`src/rtl/pc_sequencer.sv`:
```
// ============================================================================
// pc_sequencer -- fetch PC register with branch/jump/call/return steering and
//                 a circular return-address stack. Option: PC_ALIGN_CHECK_EN.
// Revision: 1.0 - initial release
// ============================================================================
`default_nettype none

module pc_sequencer #(
    parameter int unsigned       WIDTH     = 32,
    parameter logic [WIDTH-1:0]  RESET_VEC = '0,
    parameter logic [WIDTH-1:0]  TRAP_VEC  = 'h80,
    parameter int unsigned       RAS_DEPTH = 4
) (
    input  logic             clk,
    input  logic             rst_n,
    input  logic             stall,
    input  logic             br_taken,
    input  logic [WIDTH-1:0] br_offset,
    input  logic             jmp_valid,
    input  logic [WIDTH-1:0] jmp_target,
    input  logic             call,
    input  logic             ret,
    input  logic [WIDTH-1:0] ret_addr,
    output logic [WIDTH-1:0] pc,
    output logic [WIDTH-1:0] pc_plus4,
    output logic             pc_valid,
    output logic             ras_empty,
    output logic             ras_full,
    output logic             ras_ovf,
    output logic             align_err
);

    localparam int unsigned         c_PTR_W    = $clog2(RAS_DEPTH);
    localparam logic [c_PTR_W:0]    c_DEPTH    = (c_PTR_W + 1)'(RAS_DEPTH);
    localparam logic [WIDTH-1:0]    c_FOUR     = WIDTH'(4);
    localparam logic [WIDTH-1:0]    c_LOW_MASK = WIDTH'(3);

    localparam logic [0:0] c_ST_INIT = 1'b0;
    localparam logic [0:0] c_ST_RUN  = 1'b1;

    logic [0:0]         r_state;
    logic [0:0]         w_state_next;
    logic [WIDTH-1:0]   r_pc;
    logic [WIDTH-1:0]   w_pc_next;
    logic [WIDTH-1:0]   r_ras [RAS_DEPTH];
    logic [c_PTR_W-1:0] r_top;
    logic [c_PTR_W:0]   r_count;
    logic               r_ovf;
    logic               r_align_err;

    logic               w_run;
    logic               w_ras_has;
    logic [WIDTH-1:0]   w_ret_tgt;
    logic [WIDTH-1:0]   w_sel_tgt;
    logic [WIDTH-1:0]   w_redirect;
    logic               w_do_ret;
    logic               w_do_jmp;
    logic               w_do_br;
    logic               w_hold;
    logic               w_fault;
    logic               w_push;
    logic               w_pop;
    logic [c_PTR_W-1:0] w_top_inc;
    logic               w_unused;

    // ---------------- state machine: reset -> first-edge -> running ---------
    always_ff @(posedge clk) begin
        if (!rst_n) begin
            r_state <= c_ST_INIT;
        end else begin
            r_state <= w_state_next;
        end
    end

    always_comb begin
        w_state_next = r_state;
        case (r_state)
            c_ST_INIT: w_state_next = c_ST_RUN;
            c_ST_RUN:  w_state_next = c_ST_RUN;
            default:   w_state_next = c_ST_INIT;
        endcase
    end

    always_comb begin
        pc_valid = 1'b0;
        case (r_state)
            c_ST_RUN: pc_valid = 1'b1;
            default:  pc_valid = 1'b0;
        endcase
    end

    // ---------------- next-PC selection -------------------------------------
    assign w_run     = (r_state == c_ST_RUN);
    assign w_ras_has = (r_count != '0);
    assign w_ret_tgt = w_ras_has ? r_ras[r_top] : ret_addr;
    assign w_sel_tgt = ret ? w_ret_tgt : jmp_target;

    assign w_do_ret  = w_run & ret;
    assign w_do_jmp  = w_run & ~ret & jmp_valid;
    assign w_do_br   = w_run & ~ret & ~jmp_valid & br_taken;
    assign w_hold    = ~w_run | (stall & ~ret & ~jmp_valid & ~br_taken);

`ifdef PC_ALIGN_CHECK_EN
    assign w_fault    = (w_do_ret | w_do_jmp) & (w_sel_tgt[1:0] != 2'b00);
    assign w_redirect = w_fault ? TRAP_VEC : w_sel_tgt;
`else
    assign w_fault    = 1'b0;
    assign w_redirect = w_sel_tgt & ~c_LOW_MASK;
`endif

    assign w_unused = ^TRAP_VEC;

    always_comb begin
        w_pc_next = r_pc + c_FOUR;
        if (w_hold) begin
            w_pc_next = r_pc;
        end else if (w_do_ret | w_do_jmp) begin
            w_pc_next = w_redirect;
        end else if (w_do_br) begin
            w_pc_next = r_pc + c_FOUR + (br_offset << 2);
        end
    end

    // A call paired with a ret still pushes; pop-then-push replaces the top.
    assign w_pop     = w_do_ret & w_ras_has;
    assign w_push    = w_run & jmp_valid & call & ~w_fault;
    assign w_top_inc = r_top + 1'b1;

    always_ff @(posedge clk) begin
        if (!rst_n) begin
            r_pc        <= RESET_VEC;
            r_top       <= '0;
            r_count     <= '0;
            r_ovf       <= 1'b0;
            r_align_err <= 1'b0;
        end else begin
            r_pc        <= w_pc_next;
            r_align_err <= w_fault;
            if (w_push && !w_pop) begin
                r_top <= w_top_inc;
                if (r_count == c_DEPTH) begin
                    r_ovf <= 1'b1;
                end else begin
                    r_count <= r_count + 1'b1;
                end
            end else if (w_pop && !w_push) begin
                r_top   <= r_top - 1'b1;
                r_count <= r_count - 1'b1;
            end
        end
    end

    // RAS storage carries no reset; validity is tracked by r_count.
    always_ff @(posedge clk) begin
        if (rst_n && w_push) begin
            if (w_pop) begin
                r_ras[r_top] <= r_pc + c_FOUR;
            end else begin
                r_ras[w_top_inc] <= r_pc + c_FOUR;
            end
        end
    end

    assign pc        = r_pc;
    assign pc_plus4  = r_pc + c_FOUR;
    assign ras_empty = (r_count == '0);
    assign ras_full  = (r_count == c_DEPTH);
    assign ras_ovf   = r_ovf;
    assign align_err = r_align_err;

endmodule

`default_nettype wire

```
`config.mk`:
```
export PLATFORM = asap7
export DESIGN_NAME = pc_sequencer
export DESIGN_NICKNAME = d
export VERILOG_FILES = /design/src/rtl/pc_sequencer.sv
export SDC_FILE = /design/constraint.sdc
export NUM_CORES = 1
export LEC_CHECK = 0
export ABC_AREA = 0
export BUFFER_PORTS_ARGS = -buffer_cell BUFx2_ASAP7_75t_R
export CAP_MARGIN = 20
export CELL_PAD_IN_SITES_DETAIL_PLACEMENT = 1
export CELL_PAD_IN_SITES_GLOBAL_PLACEMENT = 1
export CORE_MARGIN = 2.5
export CORE_UTILIZATION = 42
export CORNER = WC
export CTS_BUF_LIST = BUFx16f_ASAP7_75t_R
export DETAILED_ROUTE_END_ITERATION = 12
export PLACE_DENSITY_LB_ADDON = 0.1
export SLEW_MARGIN = 20
export SYNTH_ARGS = -nofsm -noshare
export SYNTH_HDL_FRONTEND = slang
export SYNTH_SLANG_ARGS = --single-unit
```
`constraint.sdc`:
```
# times in ps, capacitances in fF
create_clock -name clk -period 830 [get_ports clk]
set_clock_uncertainty 10 [all_clocks]
set_input_delay 166 -clock clk [delete_from_list [all_inputs] [get_ports clk]]
set_output_delay 166 -clock clk [all_outputs]
set_load 0.5 [all_outputs]
```
==> results of run 1 <==
==> state kept, by name, summed over array words and instances (netlist names), named ones only <==
name	cells
pc	30
r_count	3
r_state	1
r_ras	120
r_top	2
ras_ovf	1
==> what timing repair did <==
action	4_1_cts	5_1_grt
pin swaps	14	16
gates resized for setup	12	5
endpoints found under the setup margin	8	13
setup buffers	13	12
==> where the power goes <==
| part | switching [W] | leakage [nW] | internal, W |
|---|---|---|---|
| sequential | 0.0000378 | 498 | 0.000267 |
| clock | 0.0000813 | 155 | 0.000133 |
| combinational | 0.000117 | 1810 | 0.000166 |
| total | 0.000236 | 2470 | 0.000567 |
==> how the worst max path moves through the flow <==
stage                                      to  slack, ps  cells past startpoint
after floorplan           pc[31]$_SDFFE_PN0N_        -46                     16
after global placement    pc[31]$_SDFFE_PN0N_        -44                     15
after detailed placement  pc[31]$_SDFFE_PN0N_        -53                     15
after CTS                        pc_plus4[31]         -8                      8
after global routing      pc[31]$_SDFFE_PN0N_        -25                     16
final                     pc[31]$_SDFFE_PN0N_         -8                     16
==> metal layers <==
metal / wire length [um] / vias up
M1: - / 5473
M3: 2360 / 664
M4: 451 / 151
M6: 0 / 0
M2: 2150 / 7970
M5: 248 / 0
M7: 0 / -
==> final cells by class <==
| type | count | area, sq um | share of cell area |
|---|---|---|---|
| Clock buffer | 20 | 6.42 | 0.0319 |
| Clock inverter | 12 | 1.12 | 0.00559 |
| Inverter | 136 | 6.09 | 0.0303 |
| Multi-Input combinational cell | 1066 | 114 | 0.570 |
| Sequential cell | 159 | 46.4 | 0.231 |
| Tap cell | 150 | 4.37 | 0.0218 |
| Tie cell | 5 | 0.219 | 0.00109 |
| Timing Repair Buffer | 286 | 21.9 | 0.109 |
==> critical path: cells and delay by family (launching register included) <==
kind / cells / cell delay, ps
buffers and inverters: 2 / 57
AO/OA/AOI/OAI: 9 / 410
flip-flops: 1 / 88
adder cells (fa/ha/maj): 2 / 109
XOR/XNOR: 2 / 96
AND/OR/NAND/NOR: 1 / 41
==> logic make-up (layout without fill, tap and decap cells) <==
| logic type | Yosys count | in the layout | share of synthesized area |
|---|---|---|---|
| DFF | 159 | 159 | 0.264 |
| and+or+nand+nor | 495 | 495 | 0.257 |
| buffers and inverters | 258 | 454 | 0.0868 |
| xor gates and xnor gates | 80 | 80 | 0.0730 |
| other | 1 | 5 | 0.000249 |
| adders and majority gates | 19 | 19 | 0.0150 |
| AOI/OAI and AO/OA | 472 | 472 | 0.305 |
==> through the flow <==
stage	cells	hold slack, ps
floorplan	1488	84.6
global placement	1777	86.4
detailed placement	1777	86.9
CTS	1821	87.6
global route	1834	88.9
finish	1834	87.2
==> synth_stat cells, types with 3 or more instances <==
library cell / n / area (sq um)
AND5x1: 4 / 0.467
NAND2x1: 226 / 19.8
OR3x1: 77 / 6.74
AO221x1: 18 / 2.62
OR5x1: 6 / 0.700
AND4x1: 10 / 1.02
AOI22x1: 11 / 1.60
DFFHQNx1: 159 / 46.4
AO211x2: 3 / 0.700
MAJx2: 17 / 2.23
OA21x2: 161 / 16.4
OR4x1: 6 / 0.612
AO32x1: 12 / 1.40
OA31x2: 8 / 1.75
NAND3x1: 10 / 1.60
AOI21x1: 16 / 1.87
AOI211x1: 5 / 0.875
XOR2x2: 14 / 2.25
BUFx6f: 3 / 0.437
OR2x2: 26 / 2.27
AO31x2: 6 / 1.40
AO21x1: 88 / 7.70
OAI21x1: 23 / 2.68
INVx1: 133 / 5.82
AND2x2: 55 / 4.81
AND3x1: 37 / 3.24
BUFx3: 3 / 0.262
NOR3x1: 6 / 0.962
NOR2x1: 29 / 2.54
XNOR2x2: 66 / 10.6
BUFx2: 115 / 8.38
OA211x2: 111 / 12.9
==> flow_summary.ini, run 1 <==
[clock_network]
cts_tree = done
clockBufferDepth = 2
clk_pin_slew_ps = 18
cts_buffers = 17
clock_latency_ps = 86
postCtsHoldBufs = 0
cts.sinks = 159
htreeDepth = 4
cts_root_buffer = BUFx16f

[global_routing]
grtUsagem4 = 0.0272
m2_usage = 0.220
gr-total-overflow = 0
grt_pass1_wl_mm = 7.63
grt_max_degree = 61
grt_pass1_vias = 13200
m3_usage = 0.181
grt_busiest_layer = M2
track_usage = 0.0942

[finish]
drive_above_1_share = 0.480
finalNetCount = 1776
area_delta_synth_final_pct = 14.3
antenna_cells = 0
layout_commonest_cell = BUFx2
nFillCells = 2906
final_area_sq_um = 201
fin_util = 0.486
layout_common_cells = BUFx2 (253), NAND2x1 (226), OA21x2 (161)

[yosys]
ys.flop_type = DFFHQNx1
yosys.cell_types.count = 47
synth_area_sq_um = 176
synth.avg_cell_area_sq_um = 0.119
async_reset_ff_frac = 0
synth.yosys.warnings = 1
postSynthCellCount = 1484
seq_area_frac_synth = 0.264
ys_seq_elements = 159

[setup_path]
worstSetupStartpointType = register
crit_path_max_fanout = 3
criticalPathCategory = register to register
critPathRequiredTime_ps = 882
cp.arrival_ps = 890
crit_slowest_cell = DFFHQNx1
r2r_setup_slack_ps = -8
r2r_end = pc[31]$_SDFFE_PN0N_
rr_worst_depth = 16
worstSetupEndpointType = register
startpoint = pc[3]$_SDFFE_PN0N_
slowest_delay_ps = 88
crit_path_cell_trace = BUFx3, XOR2x2, INVx2, FAx1, FAx1, AOI221x1, OA21x2, OA221x2, OA21x2, OA211x2, AOI211x1, OAI21x1, AO21x1, XOR2x2, AND3x1, OA31x2
rr_startpoint = pc[3]$_SDFFE_PN0N_

[drt]
drc_errors = 0
drt_iter0_markers = 314
vias_per_cell = 7.77
first_pass_iters = 4
antenna_left = 0
vias = 14300
wire_per_inst_um = 2.84
wl_mm = 5.21

[place]
gp_congestion = 0.579
port_buffers = 160
placed_area_sq_um = 191
place_ws_ps = -53.2
post-dp-hpwl_mm = 4.01

[timing]
hold_violations = 0
min_period_ps = 838
slew_headroom = 0.243
rsz0062_at_grt = yes
worstMarginPinSlew_ps = 242
max_freq_mhz = 1190
setup_tns_ps = -14.4
slew_violations = 0
finalSetupViolCount = 4
fin_crit_sh = 1.01
setup_ws_ps = -7.56

[floorplanning]
core-area_sq_um = 413
pin_count = 172
fp.dieArea_sq_um = 648
die_x_um = 25.5
die_h_um = 25.5
rows = 75
start_util = 0.426

[power]
p_leak_nw = 2470
total_power_w = 0.000806
power_density_nw_per_um2 = 4010
vdd_ir_drop_max_uv = 2260

[outcome]
violations = setup timing
status = complete, but fails checks

[hold_path]
min_from = r_ras[3][28]$_DFFE_PP_
hold_depth = 2
holdPathEnd = r_ras[3][28]$_DFFE_PP_
hp-class = register to register

[flow_run]
max_cap_viol_count = 0
(Power assumes the default switching activity.)
==> run 2: changes to the inputs <==
- ABC_AREA: 0 -> 1
- CORE_UTILIZATION: 42 -> 41
==> run 2 against run 1 <==
Net effect: the flow now finishes without violations; sequential power is 3% lower; setup slack improved by 53 ps; routed wire length decreased by 4.3%; worst hold slack gained 5.7 ps; critical path depth down 7; first-iteration DRC count decreased by 42%; largest cell class unchanged; largest power group unchanged.
==> flow_summary.ini, run 2 <==
[outcome]
status = finished, final reports clean

[timing]
worstMarginPinSlew_ps = 212
min_period_ps = 784
slew_violations = 0
finalSetupViolCount = 0
fin_crit_sh = 0.945
hold_ws_ps = 92.9
slew_headroom = 0.339
max_freq_mhz = 1280
hold_violations = 0
rsz0062_at_grt = no
setup_tns_ps = 0

[drt]
vias = 13400
wl_m2_mm = 2.01
routed-wl-m4_um = 465
drc_errors = 0
first_pass_iters = 4
route.m3.wl_mm = 2.40
vias_per_cell = 7.39
wl_mm = 4.98
antenna_left = 0
wire_per_inst_um = 2.76
drt_iter0_markers = 181

[yosys]
synth_area_leader_cell = DFFHQNx1
async_reset_ff_frac = 0
postSynthCellCount = 1514
synth_top_area_frac = 0.268
synthTopCellsByCount = AO21x1 (327), NOR2x1 (219), DFFHQNx1 (159)
synth_area_leaders = DFFHQNx1 (27%), AO21x1 (17%), NOR2x1 (11%), AOI21x1 (5.8%), OAI21x1 (5.7%)
ys_seq_elements = 159
synth.yosys.warnings = 1
seq_area_frac_synth = 0.268
yosys.cell_types.count = 39
ys.flop_type = DFFHQNx1
synth.avg_cell_area_sq_um = 0.114
yosysMostFrequentCell = AO21x1
synth_area_sq_um = 173

[floorplanning]
fp.dieArea_sq_um = 652
start_util = 0.417
die_x_um = 25.5
pin_count = 172
core-area_sq_um = 414
die_h_um = 25.5
rows = 75

[setup_path]
cp_top_family = simple AND/OR/NAND/NOR gates
timing.critical_path.buf_inv = 2
crit_path_cell_trace = NOR2x2, NAND2x2, NOR2x2, NAND3x2, NOR2x1, AND3x1, XOR2x2, INVx1, BUFx2
r2r_end = pc[30]$_SDFFE_PN0N_
criticalPathCategory = register to output pin
cp_common_cell = NOR2x2
rr_startpoint = pc[6]$_SDFFE_PN0N_
r2r_setup_slack_ps = 64
crit_path_max_fanout = 6
slowest_delay_ps = 108
cp.arrival_ps = 608
critPathRequiredTime_ps = 654
crit_slowest_cell = DFFHQNx2
worstSetupEndpointType = output pin
rr_worst_depth = 17
worstSetupStartpointType = register

[power]
vdd_ir_drop_max_uv = 2130
power_density_nw_per_um2 = 4010
p_leak_nw = 2240

[finish]
final_area_sq_um = 194
layout_common_cells = AO21x1 (327), NOR2x1 (219), BUFx2 (178)
multi_input_area_sq_um = 113
nFillCells = 2902
finalNetCount = 1749
regArea_sq_um = 46.4
largest_reg_flops = 120
antenna_cells = 0
area_delta_synth_final_pct = 12.2
max_flop_register = r_ras
layout_commonest_cell = AO21x1
final_cells = 1807
drive_above_1_share = 0.259

[clock_network]
cts_tree = done
cts_root_buffer = BUFx16f
clock_latency_ps = 85
clockBufferDepth = 2
cts.sinks = 159
clk_pin_slew_ps = 19
postCtsHoldBufs = 0
htreeDepth = 4
cts_buffers = 17

[global_routing]
gr-total-overflow = 0
track_usage = 0.0911
grt_pass1_wl_mm = 7.33
grt_pass1_vias = 12600
grt_max_degree = 61

[hold_path]
min_from = ras_ovf$_SDFFE_PN0P_
holdPathEnd = ras_ovf$_SDFFE_PN0P_
hp-class = register to register
hold_depth = 2

[flow_run]
max_cap_viol_count = 0

[place]
placed_area_sq_um = 186
port_buffers = 160
dp.cells = 1773
post-dp-hpwl_mm = 3.93
gp_congestion = 0.578
[run 2: what timing repair did]
action / in CTS / in global routing
setup buffers: 0 / 0
gates resized for setup: 2 / 1
endpoints found under the setup margin: 2 / 4
hold endpoints to repair: 0 / 0
[run 2: per-layer routing]
metal  vias to the layer above  track usage
M3                         503        0.187
M1                        5252            -
M7                           -            0
M2                        7515        0.202
M6                           0            0
M4                          88       0.0365
M5                           2       0.0157
[run 2: worst max path at each step]
stage | from | slack [ps] | end | cells after the start
2_1_floorplan | pc[2]$_SDFFE_PN0N_ | 149 | pc[29]$_SDFFE_PN0N_ | 17
3_3_place_gp | pc[2]$_SDFFE_PN0N_ | 53 | pc[27]$_SDFFE_PN0N_ | 18
3_5_place_dp | pc[2]$_SDFFE_PN0N_ | 44 | pc[27]$_SDFFE_PN0N_ | 18
4_1_cts | pc[2]$_SDFFE_PN0N_ | 17 | pc_plus4[31] | 9
5_1_grt | pc[2]$_SDFFE_PN0N_ | 18 | pc_plus4[29] | 10
6_report | pc[2]$_SDFFE_PN0N_ | 46 | pc_plus4[31] | 9
[run 2: worst register-to-register path, stage by stage, from the launching register on]
cell and delay [ps]:
DFFHQNx1 108, NOR2x2 45, NAND2x2 44, NOR2x2 40, NAND2x2 50, NOR2x1 63
NAND2x1 49, NAND3x1 32, NAND2x1 49, NOR2x1 48, NAND2x1 41, NOR2x1 33
NAND2x1 29, NAND2x1 17, OAI21x1 21, AOI21x1 24, OAI21x1 29, AOI21x1 17
[run 2: metrics by stage]
stage | utilization | power [W] | setup slack (ps)
after floorplan | - | 0.000516 | 149
after global placement | 0.448 | 0.000559 | 53.2
after detailed placement | 0.448 | 0.000561 | 43.7
after CTS | 0.467 | 0.000781 | 17.5
after global routing | 0.468 | 0.000803 | 17.6
final | 0.468 | 0.000778 | 45.8
[run 2: report_power, final]
group | total (W) | internal, W | switching (W)
registers | 0.000295 | 0.000261 | 0.0000337
logic | 0.000260 | 0.000133 | 0.000126
clock network | 0.000223 | 0.000140 | 0.0000830
[run 2: kinds of logic after synthesis]
group	share of synthesized area
other cells	0.000253
flops	0.268
buf+inv	0.0776
simple gates	0.267
xor+xnor	0.0402
compound gates	0.340
fa+ha+maj	0.00692
[run 2: cell type report]
type,instances,area share
multi-input cells,1109,0.584
flip-flops and latches,159,0.239
repair buffers,192,0.0756
inverters,160,0.0371
clock buffers,21,0.0347
well taps,150,0.0226
clock inverters,11,0.00556
tie cells,5,0.00113
==> run 3: changes to the inputs <==
- CORE_MARGIN: 2.5 -> 0.5
==> run 3 against run 2 <==
Net effect: routed wire length shrank 2.9%; largest power group unchanged; total power up 0.71%; global-route usage is 3.7 points higher.
==> flow_summary.ini, run 3 (synthesized netlist as in run 2, its figures left out) <==
[clock_network]
clockBufferDepth = 2
cts_buffers = 17
cts_tree = done
clk_pin_slew_ps = 18
htreeDepth = 4
cts_root_buffer = BUFx16f
postCtsHoldBufs = 0
clock_latency_ps = 87
cts.sinks = 159

[setup_path]
worstSetupEndpointType = output pin
crit_path_max_fanout = 4
critPathRequiredTime_ps = 654
criticalPathCategory = register to output pin
worstSetupStartpointType = register
cp.arrival_ps = 614

[place]
dp.cells = 1772
port_buffers = 160
post-dp-hpwl_mm = 3.68
placed_area_sq_um = 185
gp_congestion = 0.581
place_ws_ps = 71.7

[timing]
setup_tns_ps = 0
max_freq_mhz = 1270
fin_crit_sh = 0.951
slew_headroom = 0.227
setup_ws_ps = 40.4
finalSetupViolCount = 0
slew_violations = 0
hold_violations = 0
min_period_ps = 790
rsz0062_at_grt = no
worstMarginPinSlew_ps = 247

[drt]
drc_errors = 0
vias = 13500
first_pass_iters = 5
vias_per_cell = 7.46
drt_iter0_markers = 150
wl_mm = 4.84
antenna_left = 0
wire_per_inst_um = 2.68

[global_routing]
grt_max_degree = 61
track_usage = 0.128
grt_pass1_wl_mm = 7.15
grt_pass1_vias = 12400
gr-total-overflow = 0

[finish]
finalNetCount = 1748
layout_commonest_cell = AO21x1
final_cells = 1804
area_delta_synth_final_pct = 12.4
antenna_cells = 0
drive_above_1_share = 0.259
nFillCells = 2847
largest_reg_flops = 120
final_area_sq_um = 194
layout_common_cells = AO21x1 (327), NOR2x1 (219), BUFx2 (179)
max_flop_register = r_ras

[floorplanning]
fp.dieArea_sq_um = 464
start_util = 0.417
pin_count = 172
core-area_sq_um = 414
die_h_um = 21.5
die_x_um = 21.5
rows = 75

[power]
total_power_w = 0.000784
vdd_ir_drop_max_uv = 1810
power_density_nw_per_um2 = 4030
p_leak_nw = 2230

[hold_path]
hp-class = register to register

[flow_run]
max_cap_viol_count = 0

[outcome]
status = finished, final reports clean
-- run 3: changes by cell type in the layout (fill, tap and decap cells not counted), moves of 2 or more --
cell	before	now
BUFx10	0	2
INVx1	150	147
INVx6	2	0
BUFx6f	7	1
-- run 3: per-stage QoR --
step	hold slack (ps)	util
after floorplan	89.5	-
after global placement	94.7	0.447
after detailed placement	94.9	0.447
after CTS	96.1	0.468
after global routing	98.0	0.469
final	95.9	0.469
-- run 3: repair_timing --
action,in CTS,in global routing
gates resized for setup,1,0
setup buffers,0,0
endpoints found under the setup margin,1,0
-- run 3: worst paths after layout --
| check | start | end | slack, ps | cells after the start |
|---|---|---|---|---|
| setup / recovery | pc[11]$_SDFFE_PN0N_ | pc_plus4[29] | 40 | 10 |
| hold / removal | r_ras[3][3]$_DFFE_PP_ | r_ras[3][3]$_DFFE_PP_ | 96 | 2 |
| setup reg to reg | pc[4]$_SDFFE_PN0N_ | pc[30]$_SDFFE_PN0N_ | 53 | 17 |
| hold reg to reg | r_ras[3][3]$_DFFE_PP_ | r_ras[3][3]$_DFFE_PP_ | 96 | 2 |
-- run 3: metal layers --
layer	vias to the layer above	track usage	routed length, um	share of wire
M6	0	0	0	0
M4	97	0.0368	342	0.071
M1	5249	-	-	-
M5	0	0.0225	70	0.014
M2	7519	0.299	2000	0.41
M7	-	0	0	0
M3	586	0.264	2420	0.50
-- run 3: power by group --
part | internal (W) | switching [W] | total (W)
clock | 0.000141 | 0.0000859 | 0.000227
sequential | 0.000261 | 0.0000326 | 0.000294
combinational | 0.000134 | 0.000127 | 0.000263
-- run 3: area by class of cell --
type / count / area [sq um] / area share
tap: 150 / 4.37 / 0.0225
timing repair buffer: 191 / 14.5 / 0.0745
clock inverter: 9 / 1.75 / 0.00900
multi-input combinational: 1109 / 113 / 0.582
sequential: 159 / 46.4 / 0.239
tie: 5 / 0.219 / 0.00113
inverter: 160 / 7.20 / 0.0371
clock buffer: 21 / 6.74 / 0.0347
-- run 3: critical path, cell delays in order (launching register included) --
cell,delay [ps]
DFFHQNx1,109
NOR2x1,37
NAND2x1,46
NOR2x1,57
NAND2x2,41
NOR2x1,56
AOI21x1,51
INVx1,36
NAND2x1,32
INVx1,23
BUFx2,33
